$ cat src/rtl/adder_tree_pipe.sv
// Pipelined signed adder tree: sums N_INPUTS words over LOG2N registered levels,
// with optional divide-by-N scaling and WORD_SIZE saturation folded into the last level.
module adder_tree_pipe #(
    parameter int unsigned WORD_SIZE = 16,
    parameter int unsigned N_INPUTS  = 4,
    localparam int unsigned LOG2N    = $clog2(N_INPUTS),
    localparam int unsigned OUT_W    = WORD_SIZE + LOG2N
) (
    input  logic                          i_clk,
    input  logic                          i_rst,
    input  logic                          i_en,
    input  logic                          i_valid,
    input  logic                          i_scale,
    input  logic [N_INPUTS*WORD_SIZE-1:0] i_data,
    output logic                          o_valid,
    output logic signed [OUT_W-1:0]       o_sum,
    output logic [WORD_SIZE-1:0]          o_sat,
    output logic                          o_ovf
);

    localparam int unsigned TOP = LOG2N - 1;

    for (genvar j = 0; j < LOG2N; j++) begin : g_lvl
        localparam int unsigned IW  = WORD_SIZE + j;
        localparam int unsigned CNT = N_INPUTS >> (j + 1);

        logic signed [IW:0] sum_d [CNT];
        logic               v_in;
        logic               s_in;

        if (j == 0) begin : g_src
            assign v_in = i_valid;
            assign s_in = i_scale;
        end else begin : g_src
            assign v_in = g_lvl[j-1].g_reg.valid_q;
            assign s_in = g_lvl[j-1].g_reg.scale_q;
        end

        for (genvar k = 0; k < CNT; k++) begin : g_add
            logic signed [IW-1:0] a;
            logic signed [IW-1:0] b;
            if (j == 0) begin : g_op
                assign a = i_data[2*k*WORD_SIZE +: WORD_SIZE];
                assign b = i_data[(2*k+1)*WORD_SIZE +: WORD_SIZE];
            end else begin : g_op
                assign a = g_lvl[j-1].g_reg.sum_q[2*k];
                assign b = g_lvl[j-1].g_reg.sum_q[2*k+1];
            end
            // One guard bit per level keeps every partial sum exact.
            assign sum_d[k] = {a[IW-1], a} + {b[IW-1], b};
        end

        // The last level registers straight into the output stage below.
        if (j + 1 < LOG2N) begin : g_reg
            logic signed [IW:0] sum_q [CNT];
            logic               valid_q;
            logic               scale_q;

            always_ff @(posedge i_clk or posedge i_rst) begin
                if (i_rst) begin
                    valid_q <= 1'b0;
                    scale_q <= 1'b0;
                    for (int unsigned m = 0; m < CNT; m++) begin
                        sum_q[m] <= '0;
                    end
                end else if (i_en) begin
                    valid_q <= v_in;
                    scale_q <= s_in;
                    sum_q   <= sum_d;
                end
            end
        end
    end

    logic signed [OUT_W-1:0] full_sum;
    logic signed [OUT_W-1:0] res;
    logic [LOG2N:0]          hi_bits;
    logic                    clip;
    logic [WORD_SIZE-1:0]    sat_d;

    assign full_sum = g_lvl[TOP].sum_d[0];
    assign res      = g_lvl[TOP].s_in ? (full_sum >>> LOG2N) : full_sum;

    // Result fits in WORD_SIZE only if all bits from the WORD_SIZE sign bit up agree.
    assign hi_bits = res[OUT_W-1:WORD_SIZE-1];
    assign clip    = !((&hi_bits) || !(|hi_bits));
    assign sat_d   = clip ? {res[OUT_W-1], {(WORD_SIZE-1){~res[OUT_W-1]}}}
                          : res[WORD_SIZE-1:0];

    always_ff @(posedge i_clk or posedge i_rst) begin
        if (i_rst) begin
            o_valid <= 1'b0;
            o_sum   <= '0;
            o_sat   <= '0;
            o_ovf   <= 1'b0;
        end else if (i_en) begin
            o_valid <= g_lvl[TOP].v_in;
            o_sum   <= res;
            o_sat   <= sat_d;
            o_ovf   <= g_lvl[TOP].v_in & clip;
        end
    end

endmodule

$ cat config.mk
export PLATFORM = asap7
export DESIGN_NAME = adder_tree_pipe
export DESIGN_NICKNAME = d
export VERILOG_FILES = /design/src/rtl/adder_tree_pipe.sv
export SDC_FILE = /design/constraint.sdc
export NUM_CORES = 1
export LEC_CHECK = 0
export BUFFER_PORTS_ARGS = -buffer_cell BUFx4_ASAP7_75t_R
export CAP_MARGIN = 0
export CORE_UTILIZATION = 60
export CORNER = WC
export CTS_CLUSTER_SIZE = 16
export DETAILED_ROUTE_END_ITERATION = 8
export PLACE_DENSITY = 0.85
export SLEW_MARGIN = 20
export SYNTH_ARGS = -nofsm -noshare
export SYNTH_HDL_FRONTEND = slang
export SYNTH_SLANG_ARGS = --single-unit
$ cat constraint.sdc
# times in ps, capacitances in fF
create_clock -name i_clk -period 1790 [get_ports i_clk]
set_input_delay 0 -clock i_clk [delete_from_list [all_inputs] [get_ports i_clk]]
set_output_delay 0 -clock i_clk [all_outputs]
set_load 3 [all_outputs]
==> After elaboration in Yosys (flattened, before gate mapping) <==
Cells that the tools add are included.
Widths: inputs -> output; s select.
{ "classes": {"n_reduce_logical": 5, "n_addsub": 3, "bitwise_logic": 2, "n_mux": 2} }
{ "ops": {"columns": ["cell", "count"], "rows": [
  ["$add 16x16->17", 2],
  ["$add 17x17->18", 1],
  ["$mux 17", 1],
  ["$mux 16", 1],
  ["$reduce_and 3->1", 1],
  ["$reduce_or 3->1", 1],
  ["$logic_not 1->1", 2],
  ["$and 1x1->1", 1],
  ["$logic_or 1x1->1", 1],
  ["$not 1->1", 1]
]} }
{ "totals": {"output_inout_bits": 36, "ff_bits": 72} }

==> Logic depth before layout (Yosys ltp) <==
Gate-level depths: netlist (run 1).
{ "logic_depth": {"depth_word": 7, "depth_mapped": 16, "depth_no_buf": 15} }

==> Worst setup path after synthesis (run 1) <==
OpenSTA, ideal clock, no wires.
{ "synth_timing": {"kind": "register -> register", "startpoint": "reg g_lvl[0].g_reg.sum_q (netlist bit g_lvl[1].g_add[0].b[0])", "endpoint": "reg o_sat[1]", "required_ps": 1776.7, "stages_incl_launch_ff": 17, "setup_slack_ps": 920.8, "period_less_slack_ps": 869.2, "t_arrival_ps": 855.9, "n_path_buf": 2, "cell_sequence": "DFFASRHQNx1 -> NOR2x1 -> FAx1 -> MAJx2 -> AOI21x1 -> OA211x2 -> OA31x2 -> MAJx2 -> AOI21x1 -> MAJx2 -> MAJx2 -> FAx1 -> BUFx2 -> AND3x1 -> OR3x2 -> BUFx6f -> AO221x2"} }
{ "synth_between": {"elab_chain_len": 6} }
{ "synth_rtl": {"columns": ["item", "line", "source"], "rows": [
  ["start, declared", "55", "logic signed [IW:0] sum_q [CNT];"],
  ["start signal, assigned", "69", "sum_q <= sum_d;"],
  ["$add 17x17->18 *", "50", "assign sum_d[k] = {a[IW-1], a} + {b[IW-1], b};"],
  ["$mux 17", "82", "assign res = g_lvl[TOP].s_in ? (full_sum >>> LOG2N) : full_sum;"],
  ["$reduce_or 3->1", "86", "assign clip = !((&hi_bits) || !(|hi_bits));"],
  ["$logic_not 1->1", "86", null],
  ["$logic_or 1x1->1", "86", null],
  ["$mux 16 *", "87", "assign sat_d = clip ? {res[OUT_W-1], {(WORD_SIZE-1){~res[OUT_W-1]}}}"],
  ["end signal, assigned", "99", "o_sat <= sat_d;"],
  ["end, declared", "17", "output logic [WORD_SIZE-1:0] o_sat,"]
]} }
Mark *: on every way between the ends. The rest lies on a longest branch, timed or not.
A chain may end at the register's enable or synchronous reset.

==> Worst setup path in the final report (run 1) <==
{ "layout_timing": {"startpoint": "reg g_lvl[0].g_reg.sum_q (netlist bit g_lvl[1].g_add[0].b[0])", "endpoint": "reg o_sat[0]"} }
The elaborated chain is that of the path after synthesis.

==> results of run 1 <==
worst register-to-register path: cells and delay by family, from the launching register on:
kind	cells	stage delay, ps
AOI/OAI and AO/OA	7	242
adders and majority gates	6	387
buffers and inverters	2	97
DFF	1	118
and+or+nand+nor	2	86
flip-flops by register name, summed over array words and instances, names as in the netlist:
name / count
o_sat: 15
o_sum: 18
o_ovf: 1
o_valid: 1
g_lvl.g_reg.valid_q: 1
g_lvl.g_reg.scale_q: 1
g_lvl.g_add.a: 17
g_lvl.g_add.b: 17
final timing paths:
| check | from | to | slack (ps) | cells after the start |
|---|---|---|---|---|
| max | g_lvl[1].g_add[0].b[0]$_DFFE_PP0P_ | o_sat[0]$_DFFE_PP0P_ | 852 | 17 |
| min | i_data[63] | g_lvl[1].g_add[0].b[16]$_DFFE_PP0P_ | 5 | 4 |
| max reg2reg | g_lvl[1].g_add[0].b[0]$_DFFE_PP0P_ | o_sat[0]$_DFFE_PP0P_ | 852 | 17 |
| min reg2reg | o_ovf$_DFFE_PP0P_ | o_ovf$_DFFE_PP0P_ | 82 | 1 |
| max in group asynchronous | i_rst | g_lvl[1].g_add[0].a[13]$_DFFE_PP0P_ | 1547 | 7 |
| min in group asynchronous | i_rst | o_sum[1]$_DFFE_PP0P_ | 6 | 4 |
cells by family (layout without fill, tap and decap cells):
group,after synthesis,count (layout),share of synthesized area (%)
AND/OR/NAND/NOR,156,156,16.5
other,1,71,0.0512
AO/OA/AOI/OAI,196,196,26.3
buffers and inverters,92,228,5.87
flip-flops,71,71,31.5
adder cells (fa/ha/maj),33,33,5.58
XOR/XNOR,75,75,14.1
final cells by class:
type	count	area (um2)
multi-input cells	460	53.4
fillers	702	32.4
flip-flops and latches	71	26.9
repair buffers	150	15.0
tie cells	71	3.11
inverters	63	2.81
well taps	86	2.51
clock buffers	14	1.78
clock inverters	1	0.0875
power by group through the flow:
stage | registers (mW) | logic [mW] | clock network (mW)
finish | 0.0580 | 0.115 | 0.0266
global placement | 0.0585 | 0.111 | 0
global route | 0.0587 | 0.121 | 0.0280
detailed placement | 0.0590 | 0.113 | 0
floorplan | 0.0572 | 0.0892 | 0
CTS | 0.0580 | 0.114 | 0.0268
cell usage in the layout (no fill, tap or decap), types with 3 or more instances in the layout:
| master | netlist | final |
|---|---|---|
| XOR2x2 | 33 | 33 |
| AND2x2 | 27 | 27 |
| OR3x1 | 7 | 7 |
| AND4x1 | 7 | 7 |
| OA22x2 | 5 | 5 |
| DFFASRHQNx1 | 71 | 71 |
| AO221x1 | 4 | 4 |
| OAI22x1 | 5 | 5 |
| XNOR2x2 | 42 | 42 |
| TIEHIx1 | 1 | 71 |
| AO21x1 | 58 | 58 |
| BUFx10 | 0 | 4 |
| OA31x2 | 3 | 3 |
| INVx1 | 63 | 61 |
| AND3x1 | 13 | 13 |
| MAJx2 | 27 | 27 |
| AO221x2 | 13 | 13 |
| NAND2x1 | 38 | 38 |
| AOI21x1 | 14 | 14 |
| OAI21x1 | 12 | 12 |
| FAx1 | 6 | 6 |
| OA211x2 | 23 | 23 |
| AO22x1 | 7 | 7 |
| OA21x2 | 42 | 42 |
| AO222x2 | 3 | 3 |
| BUFx2 | 27 | 41 |
| NOR2x1 | 35 | 35 |
| BUFx4 | 0 | 113 |
| OR2x2 | 21 | 21 |
metrics by stage:
stage	hold WS [ps]	setup slack [ps]	utilization [%]	power, mW
floorplan	15.0	921	-	0.146
global placement	52.2	859	72.1	0.169
detailed placement	52.3	831	72.5	0.172
CTS	1.32	827	75.5	0.199
global route	1.63	826	76.5	0.207
finish	4.51	852	76.5	0.200
per-layer routing:
metal / part of all wire (%) / wire (um) / up-vias
M2: 36 / 560 / 3356
M6: 0 / 0 / 0
M4: 9.3 / 144 / 44
M3: 52 / 807 / 315
M1: - / - / 2466
M7: 0 / 0 / -
M5: 2.6 / 40 / 0
==> flow_summary.yaml, run 1 <==
run_status:
  status: "finished clean"
critical_path:
  worst_path_most_repeated_cell: "MAJx2"
  path_cells: "NOR2x1, FAx1, MAJx2, AOI21x1, OA211x2, OA31x2, MAJx2, AOI21x1, MAJx2, MAJx2, FAx1, BUFx2, BUFx2, OA22x2, OR3x1, OA21x2, OA21x2"
  cp.arrival_ps: 1020
  crit_family: "adder cells"
  critPathMaxFanout: 7
  cp_slowest_cell: "FAx1"
  slowest_delay_ps: 157
  crit_path_start_kind: "register"
  crit_buf_inv: 2
  crit_required_ps: 1873
  critPathKind: "reg2reg"
  setup.worst_path.end_class: "register"
pwr:
  power.switching_mw: 0.0709
  intPower_mw: 0.128
  leakage_nw: 1030
  power.share.combinational_pct: 57.7
  power_density_nw_per_um2: 1890
  ir_drop_mv: 0.880
  seq_power_share_pct: 29.0
  p_clk_share_pct: 13.3
  p_sw_share_pct: 35.5
clock_network:
  path_clk_slew_ps: 33
  tritoncts: "built"
  clock-sinks: 71
  clock_latency_ps: 90
  root_buffer: "BUFx4"
  cts_made_buffers: 9
  cts_setup_buffers: 0
  clockBufferDepth: 2
  cts.htree.levels: 3
  post_cts_resized: 0
  holdBufCountCts: 31
timing:
  setup_viol: 0
  fin_crit_sh_pct: 52.4
  tns_ps: 0
  slew_viol_final: 0
  slew_headroom_pct: 43.9
  finalCriticalPeriod_ps: 938
  fmax_mhz: 1070
  fin_skew_ps: 6.00
  final_hold_viol_count: 0
  rsz0062_at_grt: "false"
  worst_pin_slew_ps: 180
grt:
  overflow: 0
  grt_use_m2_pct: 22.3
  grt_usage_pct: 10.1
  grt_pass1_vias: 5796
  grt_max_degree: 72
  grt_pass1_wl_um: 2630
  grt_use_m4_pct: 3.32
  busiest_layer: "M2"
  use_m3_pct: 21.0
synth:
  synthFlopType: "DFFASRHQNx1"
  synth_area_leaders: "DFFASRHQNx1, XNOR2x2, XOR2x2"
  ys_seq_area_share_pct: 31.5
  synth_area_um2: 85.4
  ys_types: 38
  synth_warnings: 1
  syn-mean-instance-area_um2: 0.137
  syn_inst: 624
  synth_top_area_cell: "DFFASRHQNx1"
  synth_top_area_share_pct: 31.5
  ys_top_cells_by_count: "DFFASRHQNx1, INVx1, AO21x1"
  synth_most_common_cell: "DFFASRHQNx1"
  async_flop_share_pct: 100
  ys_ff_latch: 71
floorplanning:
  start_util_pct: 61.9
  core_area_um2: 138
  rows: 43
  die_height_um: 13.9
  fp.dieW_um: 13.9
  die-area_um2: 194
  pin_count: 105
placed_design:
  port_buffers: 104
  dp_cells: 859
  dp_hpwl_um: 1260
  gp_congestion: 0.549
  placed_area_um2: 100
routing:
  drc: 0
  avgRoutedWirePerCell_um: 1.70
  totalWireLength_um: 1550
  ant_nets: 0
  via_per_inst: 6.75
  drt_pass1_iterations: 3
  num_vias: 6181
  dr.first_iter.drc_count: 122
hold_path:
  hold_class: "in2reg"
run:
  cap_viol_max_count: 0
finish:
  fin_cells: 916
  fin_nets: 901
  diodes: 0
  layout-drive-gt1-share_pct: 49.3
  postLayoutCellArea_um2: 106
  syn2layout_area_growth_pct: 23.7
(Power assumes the default switching activity.)
==> run 2, diff against run 1 <==
--- a/config.mk
+++ b/config.mk
@@ -5,13 +5,14 @@
 export SDC_FILE = /design/constraint.sdc
 export NUM_CORES = 1
 export LEC_CHECK = 0
+export ABC_AREA = 1
 export BUFFER_PORTS_ARGS = -buffer_cell BUFx4_ASAP7_75t_R
 export CAP_MARGIN = 0
-export CORE_UTILIZATION = 60
+export CORE_UTILIZATION = 59
 export CORNER = WC
 export CTS_CLUSTER_SIZE = 16
 export DETAILED_ROUTE_END_ITERATION = 8
-export PLACE_DENSITY = 0.85
+export PLACE_DENSITY = 0.83
 export SLEW_MARGIN = 20
 export SYNTH_ARGS = -nofsm -noshare
 export SYNTH_HDL_FRONTEND = slang
==> constraint.sdc (replaced) <==
# times in ps, capacitances in fF
create_clock -name i_clk -period 930 [get_ports i_clk]
set_input_delay 0 -clock i_clk [delete_from_list [all_inputs] [get_ports i_clk]]
set_output_delay 0 -clock i_clk [all_outputs]
set_load 3 [all_outputs]
==> flow_summary.yaml, run 2 <==
clock_network:
  post_cts_resized: 0
  path_clk_slew_ps: 36
  holdBufCountCts: 38
  tritoncts: "built"
  clock-sinks: 71
  root_buffer: "BUFx4"
  clock_latency_ps: 91
  cts_made_buffers: 9
  cts_setup_buffers: 0
  cts.htree.levels: 3
  clockBufferDepth: 2
placed_design:
  placed_area_um2: 107
  gp_congestion: 0.547
  dp_hpwl_um: 1270
  port_buffers: 104
critical_path:
  critPathKind: "reg2reg"
  setup.worst_path.end_class: "register"
  r2r-end: "o_sat[6]$_DFFE_PP0P_"
  crit_path_start_kind: "register"
  crit_required_ps: 991
  critPathMaxFanout: 15
  cp.arrival_ps: 863
  reg2reg_from: "g_lvl[1].g_add[0].b[1]$_DFFE_PP0P_"
  r2r_setup_slack_ps: 128
  ff2ff_path_depth: 16
timing:
  slew_headroom_pct: 33.4
  setup_viol: 0
  tns_ps: 0
  worst_pin_slew_ps: 213
  timing.hold.ws_ps: 4.51
  fmax_mhz: 1250
  fin_skew_ps: 5.82
  fin_crit_sh_pct: 86.3
  rsz0062_at_grt: "false"
  finalCriticalPeriod_ps: 802
  slew_viol_final: 0
  final_hold_viol_count: 0
synth:
  syn_inst: 764
  ys_ff_latch: 71
  synth_warnings: 1
  synth_area_leaders: "DFFASRHQNx1, NOR2x1, XOR2x2"
  ys_types: 35
  synth_top_area_share_pct: 29.0
  synth_area_um2: 92.7
  ys_seq_area_share_pct: 29.0
  synthFlopType: "DFFASRHQNx1"
  synth_most_common_cell: "INVx1"
  syn-mean-instance-area_um2: 0.121
  synth_top_area_cell: "DFFASRHQNx1"
  ys_top_cells_by_count: "INVx1, NOR2x1, AO21x1"
  async_flop_share_pct: 100
floorplanning:
  start_util_pct: 59.8
  rows: 46
  die-area_um2: 211
  fp.dieW_um: 14.5
  die_height_um: 14.5
  core_area_um2: 155
  pin_count: 105
finish:
  diodes: 0
  seq_area_um2: 26.9
  layout_common_cells: "INVx1, BUFx4, NOR2x1, AO21x1, NAND2x1"
  multi_input_area_um2: 57.4
  fin_nets: 1047
  largest_reg_flops: 18
  largest_register: "o_sum"
  postLayoutCellArea_um2: 112
  final.fill_count: 860
  layout-drive-gt1-share_pct: 32.2
  final_common_cell: "INVx1"
  syn2layout_area_growth_pct: 20.9
routing:
  num_vias: 6445
  dr.first_iter.drc_count: 54
  via_per_inst: 6.03
  totalWireLength_um: 1540
  drc: 0
  ant_nets: 0
  drt_pass1_iterations: 4
  avgRoutedWirePerCell_um: 1.44
hold_path:
  hp-start: "i_data[18]"
  hold_class: "in2reg"
  worstHoldPathCells: 6
  hold_end: "g_lvl[1].g_add[0].a[3]$_DFFE_PP0P_"
pwr:
  power_density_nw_per_um2: 3360
  leakage_nw: 1060
  power.total_mw: 0.376
  ir_drop_mv: 1.23
run:
  cap_viol_max_count: 0
grt:
  grt_pass1_wl_um: 2650
  grt_usage_pct: 9.38
  grt_pass1_vias: 6299
  overflow: 0
  grt_max_degree: 69
run_status:
  status: "finished clean"
[run 2: changes by cell type in the layout (fill, tap and decap cells not counted), sizes merged, moves of 17 or more]
cell   change
OR2       -18
MAJ       -24
NAND2     +52
AOI21     +39
OA211     -22
AO21      +21
XNOR2     -30
OAI21     +42
INV       +78
NOR2      +63
AO221     -17
[run 2: cells by family after synthesis]
logic type / after synthesis / share of synthesized area (%)
fa+ha+maj: 9 / 1.75
flops: 71 / 29.0
buf+inv: 159 / 8.94
other cells: 1 / 0.0472
xor+xnor: 60 / 10.5
simple gates: 238 / 23.9
compound gates: 226 / 25.8
[run 2: area by class of cell]
class                      count  share of cell area, %
tap                           92                   2.39
tie                           71                   2.77
sequential                    71                   24.0
clock buffer                  11                   1.18
timing repair buffer         149                   12.5
clock inverter                 5                  0.416
inverter                     137                   5.49
multi-input combinational    533                   51.3
[run 2: worst max path at each step]
stage | startpoint | end | slack, ps | cells after the start
2_1_floorplan | g_lvl[1].g_add[0].b[1]$_DFFE_PP0P_ | o_sat[6]$_DFFE_PP0P_ | 185 | 16
3_3_place_gp | g_lvl[1].g_add[0].b[1]$_DFFE_PP0P_ | o_sat[6]$_DFFE_PP0P_ | 152 | 16
3_5_place_dp | g_lvl[1].g_add[0].b[1]$_DFFE_PP0P_ | o_sat[5]$_DFFE_PP0P_ | 135 | 16
4_1_cts | g_lvl[1].g_add[0].b[1]$_DFFE_PP0P_ | o_sat[6]$_DFFE_PP0P_ | 128 | 16
5_1_grt | g_lvl[1].g_add[0].b[1]$_DFFE_PP0P_ | o_sat[6]$_DFFE_PP0P_ | 82 | 16
6_report | g_lvl[1].g_add[0].b[1]$_DFFE_PP0P_ | o_sat[6]$_DFFE_PP0P_ | 128 | 16
[run 2: per-stage QoR]
| stage | utilization [%] | std cells | setup WS, ps |
|---|---|---|---|
| after floorplan | - | 834 | 185 |
| after global placement | 69.3 | 1013 | 152 |
| after detailed placement | 69.3 | 1013 | 135 |
| after CTS | 72.2 | 1067 | 128 |
| after global routing | 72.3 | 1069 | 82.1 |
| final | 72.3 | 1069 | 128 |
[run 2: layer usage]
metal | global-route usage (%) | vias up | wire (um)
M1 | - | 2711 | -
M2 | 19.5 | 3424 | 559
M3 | 20.4 | 259 | 798
M4 | 3.00 | 51 | 135
M5 | 2.43 | 0 | 44
M6 | 0 | 0 | 0
M7 | 0 | - | 0
[run 2: critical path: stages, from the launching register on]
cell and delay (ps):
DFFASRHQNx1 112, INVx1 40, FAx1 46, AND2x2 45, OAI21x1 30, NAND2x1 27
AOI21x1 31, OAI21x1 24, AO21x1 35, AO21x1 37, FAx1 86, INVx1 42
AO21x1 51, AOI21x1 22, BUFx2 76, OAI21x1 38, NAND2x2 25
[run 2: power by group]
group	switching, mW	total, mW	internal [mW]
Sequential	0.0154	0.106	0.0908
Combinational	0.118	0.220	0.102
Clock	0.0265	0.0497	0.0231
